`src/rtl/store_rmw.sv`:
```
`default_nettype none
// ============================================================================
// Module      : store_rmw
// Description : SB/SH/SW store engine for a word-wide RAM without byte
//               enables; sub-word stores are done as read-merge-write.
// Revision    : 1.0 - initial release
// ============================================================================
module store_rmw #(
    parameter int D_WIDTH = 32,
    parameter int A_WIDTH = 32
) (
    input  logic               clk,
    input  logic               rst,
    input  logic               req_valid,
    output logic               req_ready,
    input  logic [A_WIDTH-1:0] req_addr,
    input  logic [D_WIDTH-1:0] req_wdata,
    input  logic [2:0]         req_addrmode,
    output logic [A_WIDTH-1:0] mem_addr,
    output logic               mem_rd_en,
    input  logic [D_WIDTH-1:0] mem_rdata,
    output logic               mem_wr_en,
    output logic [D_WIDTH-1:0] mem_wdata,
    output logic               done,
    output logic               err
);

    localparam logic [2:0] c_MODE_SB = 3'b000;
    localparam logic [2:0] c_MODE_SH = 3'b001;
    localparam logic [2:0] c_MODE_SW = 3'b010;

    typedef enum logic [2:0] {
        S_IDLE  = 3'd0,
        S_READ  = 3'd1,
        S_MERGE = 3'd2,
        S_WRITE = 3'd3,
        S_ERR   = 3'd4
    } state_t;

    state_t             r_state;
    logic               r_ready;
    logic               r_rd_en;
    logic               r_wr_en;
    logic               r_done;
    logic               r_err;
    logic [A_WIDTH-1:0] r_mem_addr;
    logic [1:0]         r_lane;
    logic [2:0]         r_mode;
    logic [D_WIDTH-1:0] r_wdata;
    logic [D_WIDTH-1:0] r_merge;

    logic               w_sub_ok;
    logic               w_sw_ok;
    logic [A_WIDTH-1:0] w_word_addr;
    logic [D_WIDTH-1:0] w_merged;

    // Legality is judged on the live request so the next state is known at accept.
    assign w_sub_ok    = (req_addrmode == c_MODE_SB) ||
                         ((req_addrmode == c_MODE_SH) && !req_addr[0]);
    assign w_sw_ok     = (req_addrmode == c_MODE_SW) && (req_addr[1:0] == 2'b00);
    assign w_word_addr = {req_addr[A_WIDTH-1:2], 2'b00};

    always_comb begin
        w_merged = mem_rdata;
        case (r_mode)
            c_MODE_SB: w_merged[{r_lane, 3'b000} +: 8]        = r_wdata[7:0];
            c_MODE_SH: w_merged[{r_lane[1], 4'b0000} +: 16]   = r_wdata[15:0];
            default:   w_merged                               = r_wdata;
        endcase
    end

    always_ff @(posedge clk or posedge rst) begin
        if (rst) begin
            r_state    <= S_IDLE;
            r_ready    <= 1'b1;
            r_rd_en    <= 1'b0;
            r_wr_en    <= 1'b0;
            r_done     <= 1'b0;
            r_err      <= 1'b0;
            r_mem_addr <= '0;
            r_lane     <= '0;
            r_mode     <= '0;
            r_wdata    <= '0;
            r_merge    <= '0;
        end else begin
            case (r_state)
                S_IDLE: begin
                    if (req_valid) begin
                        r_lane  <= req_addr[1:0];
                        r_mode  <= req_addrmode;
                        r_wdata <= req_wdata;
                        r_ready <= 1'b0;
                        if (w_sub_ok) begin
                            r_state    <= S_READ;
                            r_rd_en    <= 1'b1;
                            r_mem_addr <= w_word_addr;
                        end else if (w_sw_ok) begin
                            r_state    <= S_WRITE;
                            r_wr_en    <= 1'b1;
                            r_done     <= 1'b1;
                            r_mem_addr <= w_word_addr;
                            r_merge    <= req_wdata;
                        end else begin
                            r_state <= S_ERR;
                            r_done  <= 1'b1;
                            r_err   <= 1'b1;
                        end
                    end
                end
                S_READ: begin
                    r_state <= S_MERGE;
                    r_rd_en <= 1'b0;
                end
                // RAM read data is valid during this state; fold it in on exit.
                S_MERGE: begin
                    r_state <= S_WRITE;
                    r_merge <= w_merged;
                    r_wr_en <= 1'b1;
                    r_done  <= 1'b1;
                end
                default: begin
                    r_state <= S_IDLE;
                    r_ready <= 1'b1;
                    r_rd_en <= 1'b0;
                    r_wr_en <= 1'b0;
                    r_done  <= 1'b0;
                    r_err   <= 1'b0;
                end
            endcase
        end
    end

    assign req_ready = r_ready;
    assign mem_rd_en = r_rd_en;
    assign mem_wr_en = r_wr_en;
    assign done      = r_done;
    assign err       = r_err;
    assign mem_addr  = r_mem_addr;
    assign mem_wdata = r_merge;

endmodule
`default_nettype wire

```
`config.mk`:
```
export PLATFORM = asap7
export DESIGN_NAME = store_rmw
export DESIGN_NICKNAME = d
export VERILOG_FILES = /design/src/rtl/store_rmw.sv
export SDC_FILE = /design/constraint.sdc
export NUM_CORES = 1
export LEC_CHECK = 0
export BUFFER_PORTS_ARGS = -buffer_cell BUFx4_ASAP7_75t_R
export CAP_MARGIN = 20
export CORE_ASPECT_RATIO = 1.25
export CORE_UTILIZATION = 47
export CORNER = BC
export CTS_CLUSTER_SIZE = 10
export DETAILED_ROUTE_END_ITERATION = 6
export PLACE_DENSITY = 0.73
export SLEW_MARGIN = 20
export SYNTH_ARGS = -nofsm -noshare
export SYNTH_HDL_FRONTEND = slang
export SYNTH_SLANG_ARGS = --single-unit
```
`constraint.sdc`:
```
# times in ps, capacitances in fF
create_clock -name clk -period 430 [get_ports clk]
set_input_delay 43 -clock clk [delete_from_list [all_inputs] [get_ports clk]]
set_output_delay 43 -clock clk [all_outputs]
set_load 2 [all_outputs]
```
* Yosys cells after proc, flatten, opt, wreduce, memory -nomap -nowiden
Index checks and enable logic that the tools add are counted.
Cells by class: add/subtract/negate cells 2, eq/ne operators 10, shift operators 4, mux-type cells 29, bitwise logic cells 3, reduce and logical (&&, ||, !) cells 19
Operators with widths (count):
- $mux W32 | 5
- $pmux W32 S2 | 2
- $bwmux W32 | 2
- $shift A16 B7 Y32 const A | 1
- $shift A8 B7 Y32 const A | 1
- $shiftx A16 B7 Y32 | 1
- $shiftx A8 B7 Y32 | 1
- $neg A5 Y7 | 2
- $reduce_and A4 Y1 | 3
- $mux W1 | 11
- $ne A2 B2 Y1 const B | 5
- $eq A3 B1 Y1 const B | 3
- $logic_not A3 Y1 | 3
- $mux W3 | 3
- $pmux W3 S3 | 1
- $reduce_and A3 Y1 | 3
- $eq A3 B2 Y1 const B | 2
- $pmux W1 S2 | 3
- $pmux W1 S3 | 2
- $reduce_and A2 Y1 | 2
- $reduce_bool A2 Y1 | 2
- $not A1 Y1 | 3
- $logic_and A1 B1 Y1 | 2
- $logic_not A2 Y1 | 1
- 3 further kinds | 3
Word-level totals: flip-flop bits (word level) 109

* Depth between registers and ports, before layout
Gate-level depths: netlist of the first run.
depth in word-level cells 6, mapped depth 8

* Least setup slack after synthesis of the first run
Ideal clock, no wire load.
path type register to register, start register r_mode[1], end register r_merge[0] (netlist: mem_wdata[0]), setup time 15.4 ps, arrival time 178.0 ps, required time 414.6 ps, setup slack 236.6 ps, stages on the path, launching flop included 7, path buffers 1, clock period less this slack 193.4 ps, cell sequence DFFASRHQNx1 > NAND2x1 > AOI211x1 > BUFx6f > NAND2x1 > OA211x2 > OAI22x1
Between the ends: word-level cells in the longest chain between the ends 3, elaborated cells on any way between the ends 4, those cells by class eq/ne (1); mux (2); reduce/logical (1)
Ends and longest elaborated chain:
- start: declaration | RTL line 48 | logic [2:0] r_mode;
- start signal: assignment | RTL line 90 | r_mode <= req_addrmode;
- $eq A3 B1 Y1 / $logic_not A3 Y1 (equally long branches) | RTL line 65 | case (r_mode)
- $pmux W32 S2 (*) | RTL line 65
- $pmux W32 S2 (*) | RTL line 86 | case (r_state)
- end signal: assignment | RTL line 102 | r_merge <= req_wdata;
- end signal: assignment | RTL line 117 | r_merge <= w_merged;
- end: declaration | RTL line 50 | logic [D_WIDTH-1:0] r_merge;
Mark *: on every way between the ends. The rest lies on a longest branch, timed or not. A chain may end at the register's enable or synchronous reset.

* Final worst setup path of the first run
start register r_state[1], end register r_mem_addr[6] (netlist: mem_addr[6])
Between the ends: word-level cells in the longest chain between the ends 2
Ends and longest elaborated chain:
- start: declaration | RTL line 40 | state_t r_state;
- start signal: assignment | RTL line 74 | r_state <= S_IDLE;
- start signal: assignment | RTL line 94 | r_state <= S_READ;
- start signal: assignment | RTL line 98 | r_state <= S_WRITE;
- $logic_not A3 Y1 | RTL line 86
- $reduce_and A3 Y1 (no source line)
- end signal: assignment | RTL line 96 | r_mem_addr <= w_word_addr;
- end signal: assignment | RTL line 101 | r_mem_addr <= w_word_addr;
- end: declaration | RTL line 46 | logic [A_WIDTH-1:0] r_mem_addr;
Every way passes these cells.

==> results.txt, run 1 <==
The final setup violation count is 0. The synthesized-area fraction occupied by ao, oa, aoi and oai cells came out at 32.8%. The post-route DRC violation count came out at 0.

The root cell of the clock tree is BUFx4. The flow ran to the end, and the final reports show no timing, DRC or antenna violations. The slowest library cell on the worst path is DFFASRHQNx1. The delay of the slowest cell on the worst path is approximately 70 ps. STA puts the critical path data required time at roughly 470 ps. The total number of cells along the worst setup path came out at 6. The half-perimeter wire length after detailed placement is 1600 um. The sequential area share after synthesis came out at approximately 46%. The total net switching power came out at 974 uW. The clock network is responsible for under 10% of the overall power.

The final number of max-transition violations is 0. The worst path needs 335 ps of the cycle, external delays included. The number of vias after detailed routing came out at around 7000. The post-route standard cell area excluding fillers came out at 112 um^2. The count of buffers added on input and output ports is 168. Entering global routing, the biggest net connects 61 pins.

The number of vias per cell after detailed routing came out at slightly below 7. Broken down by cell family, the worst path's largest delay share belongs to simple AND/OR/NAND/NOR gates. Measured in cells, the most critical reg-to-reg path has a length of 6.

The area growth from synthesis to layout is 26.5%. The total of max-cap violations came out at 0. The count of warnings emitted by yosys is 1. The synthesized area divided by synthesized cell count came out at 0.140 um^2. The combinational fraction of design power came out at a little under three fifths. The last weighted congestion value of the routability-driven placer came out at 0.590.

Setup repair after global routing left no endpoint under its margin. The synthesized-area fraction occupied by xor and xnor cells came out at 0%. The analysis attributes to cell leakage a power of 55.5 nW. The first detailed-routing pass ran for 4 iterations.

The post-CTS setup buffer count is 0. The post-synthesis register bit count is 107. The post-synthesis simple-gate area fraction is 11.7%. The initial core utilization is 48.0%.

During I/O placement, the number of pins put on the boundary was approximately 170. The global-route usage over all layers came out at 10.5%. Clock skew on the completed layout was measured at 4.29 ps. The peak supply drop is 5.22 mV. In this run the cell area of the synthesized design comes to 88.6 um^2. Measured against its own limit, the worst slew margin works out to between 30% and 40%. The insertion delay to the later sink of the worst-skew pair came out at 51 ps. The post-detailed-routing wire length came out at 2120 um.

The data arrival time at the worst-slack endpoint is 373 ps. The number of global-route vias before repair came out at around 6500. The post-route core utilization came out at 60.8%. TritonCTS built the clock tree. The deepest clock path buffer count is 2. The worst setup path is captured at a register.

The full die area is 248 um^2. The sum of negative setup slack came out at 0 ps. The cell occurring most often along the worst timing path is NAND2x1.

The final antenna-violating net count came out at 0. After clock tree synthesis, the clock-pin slew on the worst setup and hold paths is 24 ps. The die width is 14.3 um. The count of unique library cells instantiated by Yosys is 29. Summing internal, switching and leakage power gives 2.44 mW. The setup slack of the critical path after layout is 94.9 ps. The standard cell core area came out at around 180 um^2. The maximum fanout count along the critical path came out at 60.

The hold path depth is 2. The transition time at the pin with the least slew margin is 204 ps. The internal power contribution came out at 1.47 mW. The initialized floorplan defines 56 standard-cell rows. The standard cell area after detailed placement is around 110 um^2.

The CTS buffer count came out at 9. The ratio of total power to cell area came out at 21800 nW/um^2. The tree built by TritonCTS fans out to 107 sinks. The maximum clock frequency came out at 2980 MHz. The diode insertion count for antenna repair is 0. The type of the most critical hold path is in2reg.

The number of gates resized after CTS is 0. The number of hold-repair buffers added at the cts stage is 0. Walking the worst path, the cells encountered are AND3x1 -> NAND2x1 -> AO21x2 -> BUFx6f -> NAND2x1 -> OA21x2. The buffers plus inverters on the worst setup path is 1. The synthesized netlist cell count is 635. The first-iteration detailed-routing DRC count is about 170. After global routing the overflow that remains totals 0. The first-pass GRT wire length is 3350 um. The type of element launching the critical path is a register. After synthesis, the largest family of logic cells by area is compound AO/OA/AOI/OAI gates. The H-tree level count came out at 3. The post-synthesis adder-cell area fraction is 0%. At the placement stage, the worst setup path has a slack of 110 ps. The final count of hold timing violations is 0.

Sequential cells burn 34.1% of the power. Dividing the detail-routed wire length by the instance count gives 2.13 um. The number of nets in the layout is a little under 1000. In this run switching power makes up 39.9% of total power. In the finished design, the share of the clock period the worst path needs comes to 77.9%. In this run the vertical extent of the chip is approximately 17 um. The post-route netlist has between 30% and 40% of its cells at a drive strength greater than 1.

The setup path with the least slack is of type reg2reg.
==> layout by cell type, fill, tap and decap left out, drive strengths merged, types with 2 or more instances in the layout <==
master     count
AND2           3
AND3          13
AO21          57
AOI21          2
AOI22          8
BUF          187
DFFASRHQN    107
INV           98
NAND2         68
NOR2          10
OA21          80
OA211         43
OAI21         49
OAI22         24
OR2            2
OR3           17
TIEHI        107
TIELO          2
==> cell families (layout without fill, tap and decap cells) <==
family | after synthesis | count (layout)
flip-flops | 107 | 107
AO/OA/AOI/OAI | 265 | 265
other | 2 | 109
buffers and inverters | 145 | 286
AND/OR/NAND/NOR | 116 | 116
==> sequential cells by signal (all words and copies together) (netlist names), 2 cells and up <==
name       count
r_wdata       32
r_mode         3
mem_addr      30
r_lane         2
mem_wdata     32
r_state        3
==> metrics by stage <==
| step | instances | hold slack [ps] |
|---|---|---|
| final | 995 | 8.76 |
| after global routing | 995 | 5.19 |
| after CTS | 995 | 6.89 |
| after detailed placement | 979 | 38.7 |
| after global placement | 979 | 38.3 |
| after floorplan | 742 | 37.3 |
==> metal layers <==
metal  vias up  wire [um]  share of wire [%]  global-route usage, %
M7           -          0                  0                      0
M6           0          0                  0                      0
M5           0        105                5.0                   4.19
M4         105        199                9.4                   2.58
M3         485       1050                 50                   21.0
M2        3741        761                 36                   23.6
M1        2518          -                  -                      -
==> final timing paths <==
path | endpoint | slack, ps | startpoint
max in group asynchronous | r_wdata[2] | 286 | rst
worst min register to register | mem_wdata[24] | 39 | mem_wdata[24]
min in group asynchronous | mem_wdata[21] | 39 | rst
worst min-delay path | mem_addr[21] | 9 | req_addr[21]
worst max-delay path | mem_addr[6] | 95 | r_state[1]
worst max register to register | mem_addr[6] | 95 | r_state[1]
==> synth_stat cells (all sizes together) <==
cell type  number  area, um^2
OA21           80        8.16
NAND2          68        6.01
AOI21           2       0.233
NOR2           10       0.933
DFFASRHQN     107        40.6
AOI22           8        1.17
AND2            3       0.262
AO22            1       0.131
OA211          43        5.02
OAI21          49        5.72
OR2             2       0.175
BUF            52        4.49
AO21           57        4.99
AND4            1       0.102
AND5            1       0.117
OR5             1       0.117
OR3            17        1.49
TIEHI           1      0.0437
AOI211          1       0.175
INV            93        4.08
TIELO           1      0.0437
OAI22          24        3.50
AND3           13        1.14
==> cell type report <==
class	count	area, um^2
clock inverters	6	0.787
fillers	1026	72.4
flip-flops and latches	107	40.6
well taps	112	3.27
repair buffers	177	18.1
tie cells	109	4.77
multi-input cells	381	39.4
inverters	93	4.10
clock buffers	10	1.09
==> power by group through the flow <==
stage,clock [mW],sequential [mW],combinational (mW)
after floorplan,0,0.806,1.13
after global placement,0,0.842,1.38
after detailed placement,0,0.846,1.40
after CTS,0.211,0.833,1.40
after global routing,0.220,0.846,1.46
final,0.208,0.834,1.40
Power figures use the tool's default switching activity.
==> run 2, diff against run 1 <==
- ABC_AREA: unset -> 1
- clock period: 430 -> 300 ps (I/O delays scaled with it)
==> run 2 against run 1 <==
Net effect:
- non-clock buffer count rose by 67
- global-route usage increased by 0.23 points
- critical path type unchanged
- clock skew is 0.28 ps higher
- fmax grew 22%
- critical path depth shrank 1
- first-iteration DRC count grew 2.4%
- final cell count up 33%
- highest routed layer unchanged
==> results.txt, run 2 <==
The reported leakage power is 65.6 nW (+18%). The commonest cells after synthesis are AOI21x1, INVx1, NOR2x1, DFFASRHQNx1, OAI21x1. The ratio of total power to cell area came out at 29100 nW/um^2 (+34%). The total global routing overflow is 0 (unchanged). Setup repair after global routing left no endpoint under its margin. The diode insertion count for antenna repair came out at 0 (unchanged). The full die area is 310 um^2 (+25%). After synthesis, the largest family of logic cells by area is compound AO/OA/AOI/OAI gates. The first-iteration detailed-routing DRC count came out at 169 (+2.4%). The total iterations of the first detailed-routing run is 3 (-1). The number of vias after detailed routing came out at 8623 (+26%).

The per-cell routed wire length is 2.02 um (-4.8%). The post-route clock period utilization came out at 91.6% (+14 points). The deepest clock path buffer count came out at 2 (unchanged). The post-CTS setup buffer count came out at 0 (unchanged). The portion of synthesized cell area occupied by the leading cell type came out at 35.4% (-10 points). The leading area contributor after synthesis is DFFASRHQNx1. The synthesized-area fraction occupied by ao, oa, aoi and oai cells is 34.1% (+1.3 points).

The die width is 16.0 um (+12%). The setup skew after layout came to 4.57 ps (+0.280 ps). The post-synthesis adder-cell area fraction is 0% (unchanged).

The most common cell after layout, fill and taps aside is BUFx4. The number of rows in the core area is 64 (+14%). The post-route DRC violation count is 0 (unchanged).

The final number of max-transition violations is 0 (unchanged). The sum of negative setup slack is 0 ps (unchanged). The peak supply drop is 12.2 mV (+130%). The kind of cell adding the most delay to the critical path is simple AND/OR/NAND/NOR gates.

The total of buffers placed on input and output ports came out at 168 (unchanged). The synthesized-area fraction occupied by xor and xnor cells came out at 0% (unchanged). The switching share of total power came out at 49.5% (+9.6 points). The area growth from synthesis to layout is 24.1%. The count of unique library cells instantiated by Yosys came to 26 (-10%). The fraction of registers with async set/reset came out at 100% (unchanged). The maximum clock frequency is 3640 MHz (+22%). The half-perimeter wire length after detailed placement came out at 1990 um (+24%). The H-tree level count came out at 3 (unchanged).

The post-synthesis simple-gate area fraction is 19.6% (+7.9 points). The insertion delay to the later sink of the worst-skew pair came out at 52 ps (about the same). The post-detailed-routing wire length came out at 2670 um (+26%). The total of max-cap violations is 0 (unchanged). The worst setup path is captured at a register. The most used flip-flop cell after synthesis is DFFASRHQNx1. The final setup violation count came out at 0 (unchanged).

The post-synth design cell area is 114 um^2 (+29%). The worst max-slew margin expressed relative to the limit came out at 53.5% (+17 points). The critical path goes through NAND2x2 -> NOR2x2 -> AND2x4 -> AND2x2 -> AO21x2.

By area the synthesized netlist is led by DFFASRHQNx1, AOI21x1, NOR2x1. The synthesized area divided by synthesized cell count is 0.128 um^2 (-8.0%). The standard cell core area is 240 um^2 (+30%).

The minimum clock period after layout is 275 ps (-60.3 ps). The count of pins on the block boundary came out at 171 (unchanged). The share of power burned in registers came out at 27.9% (-6.2 points). The count of warnings emitted by yosys came out at 1 (unchanged). The critical path is of the reg2reg type.

The total net switching power is 2.05 mW (+110%). Among all stages on the critical path, the largest delay is contributed by DFFASRHQNx1. The synthesized netlist cell count came out at 891 (+40%). The CTS buffer count is 9 (unchanged). TritonCTS built the clock tree. The internal power contribution is 2.09 mW (+42%).

The post-synthesis register bit count came out at 107 (unchanged). The flow ran to the end, and the final reports show no timing, DRC or antenna violations. The share of layout cells above drive strength 1 is 30.5% (-6.4 points). The largest net degree at the start of global routing came out at 83 (+36%). The critical path data required time is 347 ps (-121 ps).

The worst setup path is launched from a register. The tree is rooted in a BUFx4. The maximum fanout count along the critical path is 36 (-40%).

The number of gates resized after CTS is 0 (unchanged). The final antenna-violating net count came out at 0 (unchanged). The transition time at the pin with the least slew margin came to 149 ps (-55.0 ps). The initial core utilization was 47.7% (-0.32 points). The clock slew at the register clock pins of the worst setup and hold paths is 26 ps (+2 ps). The post-placement setup slack came out at 33.0 ps (-76.9 ps). The leading cell type by number of instances after synthesis is AOI21x1. The setup slack of the critical path after layout is 25.2 ps (-69.7 ps). The number of vias per cell after detailed routing came to 6.54 (-5.0%).

The number of global-route vias before repair came to 8244 (+28%). The number of hold-repair buffers added at the cts stage came out at 56 (+56). The top cell types in the final layout, fill and taps aside, are BUFx4, AOI21x1, INVx1. The first-pass GRT wire length came out at 4220 um (+26%).

The global-route usage over all layers is 10.7% (+0.23 points). The last weighted congestion value of the routability-driven placer was 0.552 (-6.5%). The data arrival time at the worst-slack endpoint came to 322 ps (-51 ps). The total clock sinks is 107 (unchanged). The sequential area share after synthesis is 35.4% (-10 points). The clock share of power is 7.4% (-1.1 points). The number of nets in the layout came out at 1288 (+31%). The delay of the slowest cell on the worst path came to 53 ps (-19 ps).

The combinational fraction of design power came out at 64.7% (+7.4 points). The buffers plus inverters on the worst setup path is 0 (-1). The tightest min-delay check is of the in2reg type.

The final count of hold timing violations was 0 (unchanged). The vertical die dimension came out at 19.4 um (+12%).
-- run 2: changes by cell type in the layout (fill, tap and decap cells not counted), sizes merged, moves of 34 or more --
cell / before / now
INV: 98 / 140
NOR2: 10 / 131
OA211: 43 / 1
OA21: 80 / 34
AOI21: 2 / 146
BUF: 187 / 254
OAI21: 49 / 83
-- run 2: final timing paths --
kind | from | to | slack, ps | cells after the start
setup / recovery | r_state[0] | mem_addr[19] | 25 | 5
max in group asynchronous | rst | mem_wdata[2] | 211 | 4
hold reg to reg | err | err | 40 | 1
setup reg to reg | r_state[0] | mem_addr[19] | 25 | 5
hold / removal | req_wdata[3] | r_wdata[3] | 4 | 3
min in group asynchronous | rst | mem_addr[28] | 12 | 3
-- run 2: worst register-to-register path: cells and delay by family (launching register included) --
kind / cells / stage delay, ps
and+or+nand+nor: 4 / 174
DFF: 1 / 53
AOI/OAI and AO/OA: 1 / 44
-- run 2: cells by family after synthesis --
family,Yosys count
other,2
and+or+nand+nor,225
buffers and inverters,203
AOI/OAI and AO/OA,354
DFF,107
-- run 2: power by group through the flow --
| stage | Sequential (mW) | Clock [mW] | Combinational (mW) |
|---|---|---|---|
| after floorplan | 1.13 | 0 | 2.25 |
| after global placement | 1.17 | 0 | 2.64 |
| after detailed placement | 1.17 | 0 | 2.66 |
| after CTS | 1.15 | 0.310 | 2.68 |
| after global routing | 1.17 | 0.321 | 2.80 |
| final | 1.16 | 0.306 | 2.68 |
-- run 2: routing by layer --
metal | GRT usage, % | vias up | routed length, um
M7 | 0 | - | 0
M6 | 0 | 0 | 0
M5 | 3.16 | 0 | 95
M4 | 3.54 | 89 | 265
M3 | 23.0 | 487 | 1410
M2 | 22.1 | 4694 | 903
M1 | - | 3353 | -
-- run 2: through the flow --
stage                     cell area, um^2  utilization (%)  total power [mW]  cells  hold WS [ps]
final                                 142             59.2              4.14   1319          3.93
after global routing                  142             59.2              4.29   1319         0.962
after CTS                             142             59.2              4.14   1318          1.42
after detailed placement              136             56.6              3.83   1246          40.0
after global placement                136             56.6              3.81   1246          39.9
after floorplan                       119                -              3.38    998          32.3
-- run 2: cell type report --
class	instances	area [um^2]
Fill cell	1348	97.8
Multi-Input combinational cell	579	61.4
Sequential cell	107	40.6
Timing Repair Buffer	244	23.4
Inverter	136	6.05
Tie cell	109	4.77
Tap cell	128	3.73
Clock inverter	6	1.06
Clock buffer	10	0.991
